## config.mk

```make
export PLATFORM = ihp-sg13g2
export DESIGN_NAME = typ_load_gather
export DESIGN_NICKNAME = d
export VERILOG_FILES = /design/src/rtl/typ_mem_pkg.sv /design/src/rtl/typ_gather_buf.sv /design/src/rtl/typ_load_gather.sv
export SDC_FILE = /design/constraint.sdc
export NUM_CORES = 1
export LEC_CHECK = 0
export BUFFER_PORTS_ARGS = -buffer_cell sg13g2_buf_2
export CAP_MARGIN = 20
export CORE_MARGIN = 35
export CORE_UTILIZATION = 58
export CTS_CLUSTER_SIZE = 7
export DETAILED_ROUTE_END_ITERATION = 7
export PLACE_DENSITY = 0.88
export SYNTH_ARGS = -nofsm -noshare
export SYNTH_HDL_FRONTEND = slang
export SYNTH_HIERARCHICAL = 1
export SYNTH_SLANG_ARGS = --single-unit
export TNS_END_PERCENT = 20
```

## constraint.sdc

```tcl
create_clock -name clock -period 4.8 [get_ports clock]
set_input_delay 0.48 -clock clock [delete_from_list [all_inputs] [get_ports clock]]
set_output_delay 0.48 -clock clock [all_outputs]
set_load 0.005 [all_outputs]
```

## src/rtl/typ_mem_pkg.sv

```systemverilog
// Shared typing for the typed-memory load path and TypCompute operands.
package typ_mem_pkg;

    localparam int unsigned XLEN       = 32;
    localparam int unsigned NUM_WORDS  = 4;
    localparam int unsigned ADDR_W     = 32;
    localparam int unsigned TAG_W      = $clog2(NUM_WORDS);
    localparam int unsigned WORD_BYTES = 4;
    localparam int unsigned DATA_W     = NUM_WORDS * XLEN;

    typedef enum logic [1:0] {
        IDLE  = 2'd0,
        ISSUE = 2'd1,
        WAIT  = 2'd2,
        DONE  = 2'd3
    } state_t;

    // Word read request payload
    typedef struct packed {
        logic [ADDR_W-1:0] addr;
        logic [TAG_W-1:0]  tag;
    } mem_req_t;

endpackage

```

## src/rtl/typ_gather_buf.sv

```systemverilog
// Slot registers that collect out-of-order word responses into one packed value.
module typ_gather_buf
    import typ_mem_pkg::*;
(
    input  logic              clock,
    input  logic              reset,
    input  logic              clear,
    input  logic              wr_en,
    input  logic [TAG_W-1:0]  wr_tag,
    input  logic [XLEN-1:0]   wr_data,
    output logic [DATA_W-1:0] data,
    output logic              all_rcvd_c,
    output logic              dup_hit_c
);

    logic [NUM_WORDS-1:0] mask_q, mask_d;
    logic [DATA_W-1:0]    data_q, data_d;
    logic [NUM_WORDS-1:0] wr_onehot;
    logic                 accept;

    // Decode the write, reject duplicates (first data wins), compute next slots/mask
    always_comb begin
        wr_onehot         = '0;
        wr_onehot[wr_tag] = 1'b1;
        dup_hit_c         = wr_en & (|(mask_q & wr_onehot));
        accept            = wr_en & ~dup_hit_c;
        mask_d            = mask_q;
        data_d            = data_q;
        if (clear) begin
            mask_d = '0;
        end
        if (accept) begin
            mask_d = mask_d | wr_onehot;
        end
        for (int unsigned i = 0; i < NUM_WORDS; i++) begin
            if (accept && wr_onehot[i]) begin
                data_d[i*XLEN +: XLEN] = wr_data;
            end
        end
        // Completion includes a response landing this cycle
        all_rcvd_c = &(mask_q | (accept ? wr_onehot : '0));
    end

    // Slot and mask registers
    always_ff @(posedge clock) begin
        if (reset) begin
            mask_q <= '0;
            data_q <= '0;
        end else begin
            mask_q <= mask_d;
            data_q <= data_d;
        end
    end

    assign data = data_q;

endmodule

```

## src/rtl/typ_load_gather.sv

```systemverilog
// Typed load stage: issues NUM_WORDS word reads from a base address and gathers the
// (possibly reordered) responses into one packed operand for TypCompute.
module typ_load_gather
    import typ_mem_pkg::*;
(
    input  logic              clock,
    input  logic              reset,
    input  logic              io_in_valid,
    output logic              io_in_ready,
    input  logic [ADDR_W-1:0] io_in_addr,
    output logic              io_mem_req_valid,
    input  logic              io_mem_req_ready,
    output logic [ADDR_W-1:0] io_mem_req_addr,
    output logic [TAG_W-1:0]  io_mem_req_tag,
    input  logic              io_mem_resp_valid,
    input  logic [TAG_W-1:0]  io_mem_resp_tag,
    input  logic [XLEN-1:0]   io_mem_resp_data,
    output logic              io_out_valid,
    input  logic              io_out_ready,
    output logic [DATA_W-1:0] io_out_data,
    output logic              io_err
);

    state_t            state_q, state_d;
    logic [TAG_W-1:0]  issue_cnt_q, issue_cnt_d;
    logic [ADDR_W-1:0] base_q, base_d;
    logic              err_q, err_d;

    logic              buf_clear;
    logic              buf_wr_en;
    logic              all_rcvd_c;
    logic              dup_hit_c;
    logic              resp_active;
    logic              tag_ok;
    logic              req_fire;
    logic              last_issue;
    mem_req_t          req;

    // Next state, issue counter, base latch and sticky error
    always_comb begin
        state_d     = state_q;
        issue_cnt_d = issue_cnt_q;
        base_d      = base_q;
        buf_clear   = 1'b0;
        resp_active = (state_q == ISSUE) || (state_q == WAIT);
        tag_ok      = ({1'b0, io_mem_resp_tag} < (TAG_W+1)'(NUM_WORDS));
        buf_wr_en   = io_mem_resp_valid & resp_active & tag_ok;
        req_fire    = (state_q == ISSUE) & io_mem_req_ready;
        last_issue  = (issue_cnt_q == TAG_W'(NUM_WORDS - 1));
        err_d       = err_q | (io_mem_resp_valid & (~resp_active | ~tag_ok | dup_hit_c));

        case (state_q)
            IDLE: begin
                if (io_in_valid) begin
                    base_d      = io_in_addr;
                    issue_cnt_d = '0;
                    buf_clear   = 1'b1;
                    state_d     = ISSUE;
                end
            end
            ISSUE: begin
                if (req_fire) begin
                    issue_cnt_d = issue_cnt_q + TAG_W'(1);
                    if (last_issue) begin
                        state_d = all_rcvd_c ? DONE : WAIT;
                    end
                end
            end
            WAIT: begin
                if (all_rcvd_c) begin
                    state_d = DONE;
                end
            end
            DONE: begin
                if (io_out_ready) begin
                    state_d = IDLE;
                end
            end
            default: state_d = IDLE;
        endcase
    end

    // Control registers
    always_ff @(posedge clock) begin
        if (reset) begin
            state_q     <= IDLE;
            issue_cnt_q <= '0;
            base_q      <= '0;
            err_q       <= 1'b0;
        end else begin
            state_q     <= state_d;
            issue_cnt_q <= issue_cnt_d;
            base_q      <= base_d;
            err_q       <= err_d;
        end
    end

    typ_gather_buf u_buf (
        .clock      (clock),
        .reset      (reset),
        .clear      (buf_clear),
        .wr_en      (buf_wr_en),
        .wr_tag     (io_mem_resp_tag),
        .wr_data    (io_mem_resp_data),
        .data       (io_out_data),
        .all_rcvd_c (all_rcvd_c),
        .dup_hit_c  (dup_hit_c)
    );

    // Outputs decoded from registered state; forced low while reset is held
    always_comb begin
        req.addr         = base_q + ADDR_W'(issue_cnt_q) * ADDR_W'(WORD_BYTES);
        req.tag          = issue_cnt_q;
        io_mem_req_addr  = req.addr;
        io_mem_req_tag   = req.tag;
        io_in_ready      = ~reset & (state_q == IDLE);
        io_mem_req_valid = ~reset & (state_q == ISSUE);
        io_out_valid     = ~reset & (state_q == DONE);
        io_err           = ~reset & err_q;
    end

endmodule

```

==> summary.txt, run 1 <==
CTS
  – CTS tree: done
  – Buffer levels on the longest clock path: 3
  – Total CTS buffers: 49
  – CTS Root Cell: buf_8
  – Skew-Pair Late Insertion Delay: 0.37 ns
  – CTS H-tree depth: 5
  – Resize count post-CTS: 0
  – Post-CTS Setup Repair Bufs: 0
  – Hold buffers post-CTS: 0
  – Sink Count: 169
  – Clock slew at reported path FFs: 0.03 ns

Drt
  – Vias: 8,134
  – Routed wl Metal4: 2.381 mm
  – Routed len/inst: 30.56 um
  – Metal3 Wirelength: 17.28 mm
  – Vias per cell: 5.933
  – Drt total wl: 41.90 mm
  – DRC violations left: 0
  – DR pass1 iterations: 5
  – Detailed Route Iter0 Violations: 557
  – Metal2 WL: 22.21 mm
  – Detail Route Antenna Nets: 0

Finish
  – Multi-input gate area: 6066 um^2
  – Final core utilization: 78.35%
  – FF+latch area: 8279 um^2
  – ANT cells: 0
  – Filler Cell Count: 1,045
  – Non-Filler Instances: 1,371
  – Layout Area Growth over Synthesis: 32.30%
  – Share of cells above drive strength 1: 21.30%
  – Fin nets: 1,436

Floorplanning
  – Die Width: 231.9 um
  – Initial Utilization: 59.22%
  – Core region area: 25,680 um^2
  – # Taps: 0
  – I/O pin count: 238
  – Die Area: 53,790 um^2
  – Die Ht: 231.9 um
  – Cell row count: 42

Worst setup path
  – Crit path DAT: 1.69 ns
  – Crit path max fanout: 7
  – Setup crit start kind: register
  – Endpoint class of the critical path: output pin
  – Critical path launch point: base_q[2]
  – Worst setup path class: register to output pin
  – Critical R2R Launch: state_q[0]
  – Critical R2R Capture: u_buf/data[25]
  – Critical Path Max Stage Delay: 0.29 ns
  – Reg2Reg Setup Slack: 2.69 ns
  – R2R depth: 10
  – CP Cell Sequence: a22oi_1 > nor4_2 > buf_1 > nand4_1 > xnor2_1 > buf_2
  – Worst Setup EP: io_mem_req_addr[19]
  – Required @ worst endpoint: 4.32 ns
  – CP max stage cell: nor4_2

GRT
  – GRT Max-Usage Layer: Metal2
  – Total global routing overflow: 0
  – Vias in the first global route: 8,008
  – GRT Metal2 Usage: 25.91%
  – GR Metal3 Demand/Resource: 14.67%
  – Initial antenna violation count: 0
  – Total GRT Usage: 10.03%
  – Global-route wire length before repair: 61.55 mm
  – Largest net degree at the start of global routing: 17
  – Metal4 Use GR: 0.7109%

Place
  – Placed cell count: 1,313
  – Port bufs: 237
  – Post-DP HPWL: 33.54 mm
  – Gpl congestion: 0.5888

STA
  – Setup TNS: 0 ns
  – Pin slew with the least headroom to its limit: 0.3608 ns
  – Unrepaired setup endpoints after global routing: false
  – Rel. slew slack: 85.61%
  – Fin crit share: 45.21%
  – Final hold slack: 0.2776 ns
  – Fmax: 460.8 MHz
  – Layout Skew: 0.01156 ns
  – Tmin final: 2.170 ns
  – Fin. max-slew vios: 0
  – Pins over their fanout limit: 1
  – Final setup vio count: 0
  – Final Hold Viols: 0

Pwr
  – Lkg Pwr: 491.7 nW
  – Pwr dens: 180.5 nW/um^2
  – Clk pwr share: 40.2%
  – Sw Ratio: 16.88%
  – Seq pwr share: 54.2%
  – Max VDD drop: 0.002992 V
  – Internal Power: 0.003018 W
  – Sw power: 0.0006132 W
  – Combinational Power Share: 5.6%

Synth
  – Synth top area share: 54.44%
  – Synth area leaders: dfrbpq_1 54%, a21oi_1 7.9%, nand3_1 6.3%
  – Synthesized instance count: 890
  – Cell with the most instances after synthesis: dfrbpq_1
  – Avg Cell Area, Syn: 17.09 um^2
  – Sequential-to-total area share from yosys stat: 54.44%
  – Synth cell types: 33
  – Flops & latches, synth: 169
  – Yosys warns: 4
  – Largest area contributor in the netlist: dfrbpq_1
  – Top FF cell, synth: dfrbpq_1
  – Post-Synthesis Cell Area: 15,210 um^2
  – Post-synth top cells: 169 x dfrbpq_1, 133 x a21oi_1, 106 x nand3_1

Hold path
  – Hold crit path type: input port to register

Job
  – Max_cap viols: 0

Outcome
  – Status: finished, violations left
  – Violated checks: fanout limit
==> routing by layer <==
layer | vias to the layer above | share of wire (%)
Metal1 | 4000 | -
Metal2 | 3810 | 53
Metal3 | 318 | 41
Metal4 | 6 | 5.7
Metal5 | - | 0.076
==> critical path: cells and delay by family, from the launching register on <==
family	cells	cell delay [ns]
buffers and inverters	2	0.32
AO/OA/AOI/OAI	1	0.19
flip-flops	1	0.22
AND/OR/NAND/NOR	2	0.45
XOR/XNOR	1	0.14
==> cells in the final DEF (no fill, tap or decap), types with 10 or more instances in the layout <==
cell	count
tiehi	169
inv_1	23
buf_2	237
o21ai_1	98
buf_16	16
nand3_1	106
nor2b_1	68
xor2_1	10
nor3_1	10
buf_8	33
nand2_1	80
a21oi_1	133
mux2_1	33
nand4_1	11
nor2_1	14
dfrbpq_1	169
buf_1	106
xnor2_1	22
==> metrics by stage <==
stage               power, W  setup slack, ns  area [um^2]
CTS                 0.003634            2.629        20120
global placement    0.002176            2.682        18570
finish              0.003632            2.630        20120
detailed placement  0.002182            2.603        18570
floorplan           0.002089            3.241        16420
global route        0.003725            2.498        20120
==> final cells by class <==
cell class | instances | share of cell area [%]
Tie cell | 169 | 6.096
Sequential cell | 169 | 41.15
Clock buffer | 49 | 7.476
Timing Repair Buffer | 343 | 14.51
Clock inverter | 9 | 0.2435
Multi-Input combinational cell | 618 | 30.15
Inverter | 14 | 0.3788
==> flip-flops by register name, indices dropped and copies added, names as in the netlist <==
signal          flops
u_buf/mask_q        4
state_q             2
u_buf/data        128
base_q             32
io_mem_req_tag      2
err_q               1
==> logic make-up after synthesis <==
kind of cell	count (synthesis)	share of synthesized area, %
xor+xnor	32	3.054
mux	36	4.569
other cells	2	0.09544
buf+inv	101	5.583
compound gates	238	14.30
flops	169	54.44
simple gates	312	17.96
==> worst min-delay path by stage <==
| stage | depth (start not counted) | start | to | slack (ns) |
|---|---|---|---|---|
| after floorplan | 2 | err_q | err_q | 0.27 |
| after global placement | 2 | base_q[0] | base_q[0] | 0.29 |
| after detailed placement | 2 | err_q | err_q | 0.29 |
| after CTS | 3 | io_in_addr[23] | base_q[23] | 0.26 |
| after global routing | 3 | io_in_addr[23] | base_q[23] | 0.25 |
| final | 3 | io_in_addr[17] | base_q[17] | 0.28 |
==> power groups by stage <==
stage | Sequential (W) | Clock [W] | Combinational (W)
floorplan | 0.00198 | 0 | 0.000111
global placement | 0.00198 | 0 | 0.000194
detailed placement | 0.00198 | 0 | 0.000198
CTS | 0.00197 | 0.00147 | 0.000201
global route | 0.00197 | 0.00153 | 0.000226
finish | 0.00197 | 0.00146 | 0.000204
(Power assumes the default switching activity.)
==> run 2, diff against run 1 <==
ABC_AREA = 1   (was default)
CORE_UTILIZATION = 53   (was 58)
PLACE_DENSITY = 0.82   (was 0.88)
clock period = 2 ns   (was 4.8 ns; I/O delays follow)
==> run 2 against run 1 <==
- the run ends with fanout limit, setup timing unresolved
- worst setup slack got worse by 3.1 ns
- combinational power rose to 5.1 times the previous value
- synthesized area fell by 5.0%
- critical path type unchanged
- critical endpoint is now io_mem_req_addr[27]
==> summary.txt, run 2 <==
GRT
  – Global-route wire length before repair: 54.66 mm
  – Total global routing overflow: 0
  – Total GRT Usage: 8.865%
  – Largest net degree at the start of global routing: 17
  – Initial antenna violation count: 0
  – Vias in the first global route: 7,198

Finish
  – Non-Filler Instances: 1,371
  – Layout Area Growth over Synthesis: 34.51%
  – Max reg flops: 128
  – Share of cells above drive strength 1: 24.87%
  – Most frequent cells in the layout: 273 x nor2_1, 241 x buf_2, 169 x tiehi
  – ANT cells: 0
  – Fin nets: 1,435
  – Commonest non-fill, non-tap cell in the layout: nor2_1
  – Final core utilization: 74.37%

STA
  – Setup slack after layout: -0.5043 ns
  – Rel. slew slack: 84.02%
  – Fin. max-slew vios: 0
  – Tmin final: 2.504 ns
  – Layout Skew: 0.009616 ns
  – Fin crit share: 125.2%
  – Pins over their fanout limit: 1
  – Final setup vio count: 16
  – Unrepaired setup endpoints after global routing: true
  – Final Hold Viols: 0
  – Pin slew with the least headroom to its limit: 0.4006 ns
  – Fmax: 399.3 MHz

Drt
  – Vias: 7,183
  – Detailed Route Iter0 Violations: 301
  – DR pass1 iterations: 4
  – Detail Route Antenna Nets: 0
  – Routed len/inst: 27.84 um
  – Vias per cell: 5.239
  – DRC violations left: 0
  – Drt total wl: 38.16 mm

Pwr
  – Sw Ratio: 19.35%
  – Pwr dens: 496.8 nW/um^2
  – Lkg Pwr: 548.6 nW
  – Internal Power: 0.007788 W
  – Combinational Power Share: 10.9%
  – Max VDD drop: 0.009217 V
  – Seq pwr share: 52.8%
  – Sw power: 0.001869 W
  – Clk pwr share: 36.3%

Synth
  – Largest area contributor in the netlist: dfrbpq_1
  – Yosys warns: 4
  – Avg Cell Area, Syn: 16.67 um^2
  – Top FF cell, synth: dfrbpq_1
  – Sequential-to-total area share from yosys stat: 57.29%
  – Cell with the most instances after synthesis: nor2_1
  – Synthesized instance count: 867
  – Post-Synthesis Cell Area: 14,450 um^2
  – Synth top area share: 57.29%
  – Flops & latches, synth: 169
  – Post-synth top cells: 274 x nor2_1, 169 x dfrbpq_1, 104 x nor3_1
  – Synth area leaders: dfrbpq_1 57%, nor2_1 14%, nor3_1 6.5%
  – Synth cell types: 23

Worst setup path
  – CP Cell Sequence: nand2_2 > o21ai_1 > nand4_1 > nor3_2 > nand4_1 > nor3_2 > nand4_1 > nor3_2 > buf_1 > nand2_2 > nor3_2 > buf_2 > xnor2_1 > buf_2
  – Crit path DAT: 2.30 ns
  – Largest delay share family, worst path: simple AND/OR/NAND/NOR gates
  – Required @ worst endpoint: 1.80 ns
  – Worst setup path class: register to output pin
  – Setup crit start kind: register
  – Crit path max fanout: 3
  – Critical path buffers and inverters: 3
  – Most frequent CP cell: nor3_2
  – Critical Path Max Stage Delay: 0.20 ns
  – CP max stage cell: nand4_1
  – Endpoint class of the critical path: output pin

Place
  – Gpl congestion: 0.5973
  – Post-DP HPWL: 30.98 mm
  – Placed cell count: 1,302
  – Port bufs: 237

CTS
  – CTS H-tree depth: 5
  – Buffer levels on the longest clock path: 3
  – Skew-Pair Late Insertion Delay: 0.37 ns
  – Hold buffers post-CTS: 0
  – CTS Root Cell: buf_8
  – CTS tree: done
  – Sink Count: 169
  – Total CTS buffers: 49
  – Clock slew at reported path FFs: 0.03 ns

Hold path
  – Hold crit path type: input port to register

Floorplanning
  – Die Area: 55,290 um^2
  – Initial Utilization: 55.29%
  – Core region area: 26,140 um^2
  – # Taps: 0
  – Cell row count: 42
  – Die Ht: 235.1 um
  – I/O pin count: 238
  – Die Width: 235.1 um

Outcome
  – Violated checks: fanout limit, setup timing
  – Status: finished, violations left

Job
  – Max_cap viols: 0
[run 2: cell types whose count changed in the layout (fill, tap and decap cells not counted), moves of 55 or more]
cell / before / now
nand2_1: 80 / 21
nor2_1: 14 / 273
nor3_1: 10 / 104
a21oi_1: 133 / 45
nand3_1: 106 / 12
o21ai_1: 98 / 43
[run 2: metal layers]
layer	global-route usage, %	routed length, um	share of wire [%]
Metal2	21.99	20260	53
Metal5	0	5	0.013
Metal3	14.24	16980	44
Metal4	0	917	2.4
[run 2: worst min-delay path, stage by stage]
cell and delay (ns):
buf_2 0.06, o21ai_1 0.04, a21oi_1 0.05
[run 2: layout make-up]
type                            count  area (um^2)
Sequential cell                   169         8283
Multi-Input combinational cell    591         5218
Clock buffer                       50         1511
Fill cell                        1170         6699
Tie cell                          169         1227
Clock inverter                      9        48.99
Inverter                           46        252.2
Timing Repair Buffer              337         2899
[run 2: logic make-up (layout without fill, tap and decap cells)]
logic type / Yosys count / in the layout / synth area share, %
other: 2 / 169 / 0.1004
flip-flops: 169 / 169 / 57.29
AO/OA/AOI/OAI: 88 / 88 / 5.524
AND/OR/NAND/NOR: 484 / 484 / 28.58
XOR/XNOR: 19 / 19 / 1.908
buffers and inverters: 105 / 442 / 6.604
[run 2: what timing repair did]
| item | 4_1_cts | 5_1_grt |
|---|---|---|
| pin swaps | 2 | 2 |
| setup buffers | 5 | 5 |
| gates resized for setup | 2 | 4 |
| endpoints found under the setup margin | 17 | 21 |
| hold endpoints to repair | 0 | 0 |
[run 2: power groups by stage]
stage          clock network [W]  registers (W)  logic [W]
3_3_place_gp                   0        0.00513    0.00101
3_5_place_dp                   0        0.00514    0.00104
5_1_grt                  0.00368        0.00512    0.00118
6_report                 0.00351        0.00510    0.00105
2_1_floorplan                  0        0.00512   0.000566
4_1_cts                  0.00353        0.00510    0.00105
[run 2: worst paths after layout]
kind	to	depth (start not counted)	slack [ns]	start
worst max-delay path	io_mem_req_addr[27]	14	-0.50	base_q[2]
worst min-delay path	err_q	3	0.03	io_mem_resp_valid
worst max register to register	u_buf/data[21]	11	0.30	state_q[1]
worst min register to register	base_q[0]	2	0.29	base_q[0]
[run 2: metrics by stage]
stage / hold WS (ns) / setup TNS, ns / worst slack, ns / power [W] / area (um^2)
floorplan: 0.2639 / -1.857 / -0.2288 / 0.005684 / 15670
global placement: 0.2744 / 0 / 0.06213 / 0.006140 / 17790
detailed placement: 0.2779 / -0.4855 / -0.07975 / 0.006176 / 17790
CTS: 0.01102 / -5.274 / -0.4633 / 0.009681 / 19390
global route: 0.009854 / -9.616 / -0.7260 / 0.009979 / 19440
finish: 0.03157 / -5.579 / -0.5043 / 0.009658 / 19440
==> run 3, diff against run 2 <==
PLACE_DENSITY = 0.89   (was 0.82)
SKIP_LAST_GASP = 1   (was default)
SYNTH_HIERARCHICAL = default   (was 1)
==> run 3 against run 2 <==
- the run still ends with fanout limit, setup timing unresolved
- via count up 4.2%
- sequential cell count unchanged
- global-route usage up 0.20 points
- critical endpoint is now io_mem_req_addr[31]
- highest routed layer is now Metal4
==> summary.txt, run 3 <==
Drt
  – Detail Route Antenna Nets: 0
  – DR pass1 iterations: 5
  – Routed wl Metal4: 1.938 mm
  – Vias per cell: 5.387
  – Detailed Route Iter0 Violations: 435
  – Metal3 Wirelength: 16.01 mm
  – Vias: 7,483
  – Routed len/inst: 27.47 um
  – Metal2 WL: 20.20 mm
  – Drt total wl: 38.15 mm
  – DRC violations left: 0

Finish
  – Layout Area Growth over Synthesis: 40.05%
  – ANT cells: 0
  – Final instance area: 19,370 um^2
  – Non-Filler Instances: 1,389
  – Max reg flops: 128
  – Commonest non-fill, non-tap cell in the layout: buf_2
  – Most frequent cells in the layout: 248 x buf_2, 189 x inv_1, 177 x a21oi_1
  – Filler Cell Count: 1,006
  – Share of cells above drive strength 1: 22.61%
  – Final core utilization: 77.50%
  – Fin nets: 1,454

Synth
  – Post-Synthesis Cell Area: 13,830 um^2
  – Synthesized instance count: 855
  – Post-synth top cells: 180 x inv_1, 177 x a21oi_1, 169 x dfrbpq_1
  – Largest area contributor in the netlist: dfrbpq_1
  – Top FF cell, synth: dfrbpq_1
  – Avg Cell Area, Syn: 16.18 um^2
  – Flops & latches, synth: 169
  – Synth top area share: 59.86%
  – Cell with the most instances after synthesis: inv_1
  – Sequential-to-total area share from yosys stat: 59.86%
  – Yosys warns: 1
  – Synth cell types: 22
  – Synth area leaders: dfrbpq_1 60%, a21oi_1 12%, o21ai_1 11%

GRT
  – Global-route wire length before repair: 55.14 mm
  – GR Metal3 Demand/Resource: 13.61%
  – Vias in the first global route: 7,267
  – GRT Max-Usage Layer: Metal2
  – Largest net degree at the start of global routing: 17
  – Total global routing overflow: 0
  – Metal4 Use GR: 0.5122%
  – Total GRT Usage: 9.061%
  – GRT Metal2 Usage: 23.14%
  – Initial antenna violation count: 0

Pwr
  – Max VDD drop: 0.01597 V
  – Clk pwr share: 34.5%
  – Seq pwr share: 52.3%
  – Lkg Pwr: 502.8 nW
  – Sw Ratio: 20.44%
  – Combinational Power Share: 13.2%
  – Pwr dens: 522.0 nW/um^2
  – Total power: 0.01011 W
  – Sw power: 0.002067 W
  – Internal Power: 0.008044 W

Floorplanning
  – # Taps: 0
  – Die Width: 231.5 um
  – Die Ht: 231.5 um
  – Initial Utilization: 55.34%
  – Core region area: 25,000 um^2
  – I/O pin count: 238
  – Die Area: 53,610 um^2
  – Cell row count: 41

Place
  – Port bufs: 237
  – Placed cell area: 17,490 um^2
  – Post-DP HPWL: 30.19 mm
  – Placed cell count: 1,297
  – Gpl congestion: 0.5834

CTS
  – Buffer levels on the longest clock path: 3
  – Sink Count: 169
  – Total CTS buffers: 49
  – CTS tree: done
  – CTS H-tree depth: 5
  – Clock slew at reported path FFs: 0.03 ns
  – Skew-Pair Late Insertion Delay: 0.37 ns
  – CTS Root Cell: buf_8

STA
  – Final setup vio count: 17
  – Pin slew with the least headroom to its limit: 0.2710 ns
  – Setup slack after layout: -0.4734 ns
  – Final hold slack: 0.02998 ns
  – Rel. slew slack: 89.19%
  – Fin crit share: 123.7%
  – Unrepaired setup endpoints after global routing: true
  – Final Hold Viols: 0
  – Tmin final: 2.473 ns
  – Pins over their fanout limit: 1
  – Layout Skew: 0.007849 ns
  – Fmax: 404.3 MHz
  – Fin. max-slew vios: 0

Worst setup path
  – Reg2Reg Setup Slack: 0.35 ns
  – Critical path buffers and inverters: 4
  – Worst setup path class: register to output pin
  – Setup crit start kind: register
  – Crit path max fanout: 4
  – Required @ worst endpoint: 1.80 ns
  – Endpoint class of the critical path: output pin
  – Crit path DAT: 2.27 ns
  – Critical Path Max Stage Delay: 0.19 ns
  – Largest delay share family, worst path: simple AND/OR/NAND/NOR gates
  – CP Cell Sequence: nand2_2 > o21ai_1 > buf_1 > nand4_1 > buf_2 > nor3_2 > nand4_1 > buf_2 > nor2_2 > nand3_1 > nor3_2 > nand3_1 > nor3_2 > nand3_1 > nand2_1 > buf_2
  – CP max stage cell: dfrbpq_2

Hold path
  – Hold crit path type: input port to register

Outcome
  – Violated checks: fanout limit, setup timing
  – Status: finished, violations left

Job
  – Max_cap viols: 0
run 3: changes by cell type after synthesis, moves of 30 or more:
cell / previous run / this run
a21oi_1: 45 / 177
buf_1: 28 / 58
inv_1: 45 / 180
nor2_1: 274 / 20
nor3_1: 104 / 4
nor3_2: 35 / 5
o21ai_1: 43 / 166
run 3: through the flow:
| step | setup TNS, ns | setup slack, ns |
|---|---|---|
| floorplan | -0.5068 | -0.1126 |
| global placement | 0 | 0.003398 |
| detailed placement | -0.3441 | -0.07412 |
| CTS | -5.747 | -0.3841 |
| global route | -9.257 | -0.6163 |
| finish | -6.619 | -0.4734 |
run 3: logic make-up (layout without fill, tap and decap cells):
group	after synthesis	after routing	synth area share [%]
buf+inv	239	605	10.30
flops	169	169	59.86
compound gates	346	346	22.79
other cells	1	169	0.05247
xor+xnor	16	16	1.679
simple gates	84	84	5.326
run 3: timing repair:
item                                    CTS  global route
hold buffers                              6             0
pin swaps                                13            10
endpoints found under the setup margin   17            22
resized for setup                         4             3
hold endpoints to repair                  8             0
gates cloned                              0             0
setup buffers                            29            10
run 3: final timing paths:
| check | end | cells after the start | from |
|---|---|---|---|
| worst max-delay path | io_mem_req_addr[31] | 16 | base_q[2] |
| worst min-delay path | err_q | 3 | io_mem_resp_valid |
| worst max register to register | u_buf.data[87] | 9 | state_q[0] |
| worst min register to register | u_buf.data[18] | 2 | u_buf.data[18] |
run 3: worst min-delay path: cells and delay by family:
kind	cells	cell delay, ns
AO/OA/AOI/OAI	1	0.05
buffers and inverters	1	0.06
AND/OR/NAND/NOR	1	0.04
run 3: power by group through the flow:
stage	Clock, W	Sequential, W	Combinational (W)
final	0.00348	0.00529	0.00134
after global routing	0.00366	0.00531	0.00149
after CTS	0.00351	0.00528	0.00133
after detailed placement	0	0.00532	0.00129
after global placement	0	0.00530	0.00125
after floorplan	0	0.00529	0.000656
run 3: final cells by class:
| class | instances | area, um^2 | area share, % |
|---|---|---|---|
| clock inverter | 9 | 48.99 | 0.2529 |
| multi-input combinational | 446 | 4128 | 21.31 |
| timing repair buffer | 367 | 3197 | 16.50 |
| inverter | 180 | 979.8 | 5.058 |
| tie | 169 | 1227 | 6.332 |
| clock buffer | 49 | 1504 | 7.765 |
| sequential | 169 | 8286 | 42.78 |
run 3: routing by layer:
| metal | up-vias | part of all wire (%) |
|---|---|---|
| Metal5 | - | 0 |
| Metal4 | 0 | 5.1 |
| Metal3 | 288 | 42 |
| Metal2 | 3392 | 53 |
| Metal1 | 3803 | - |
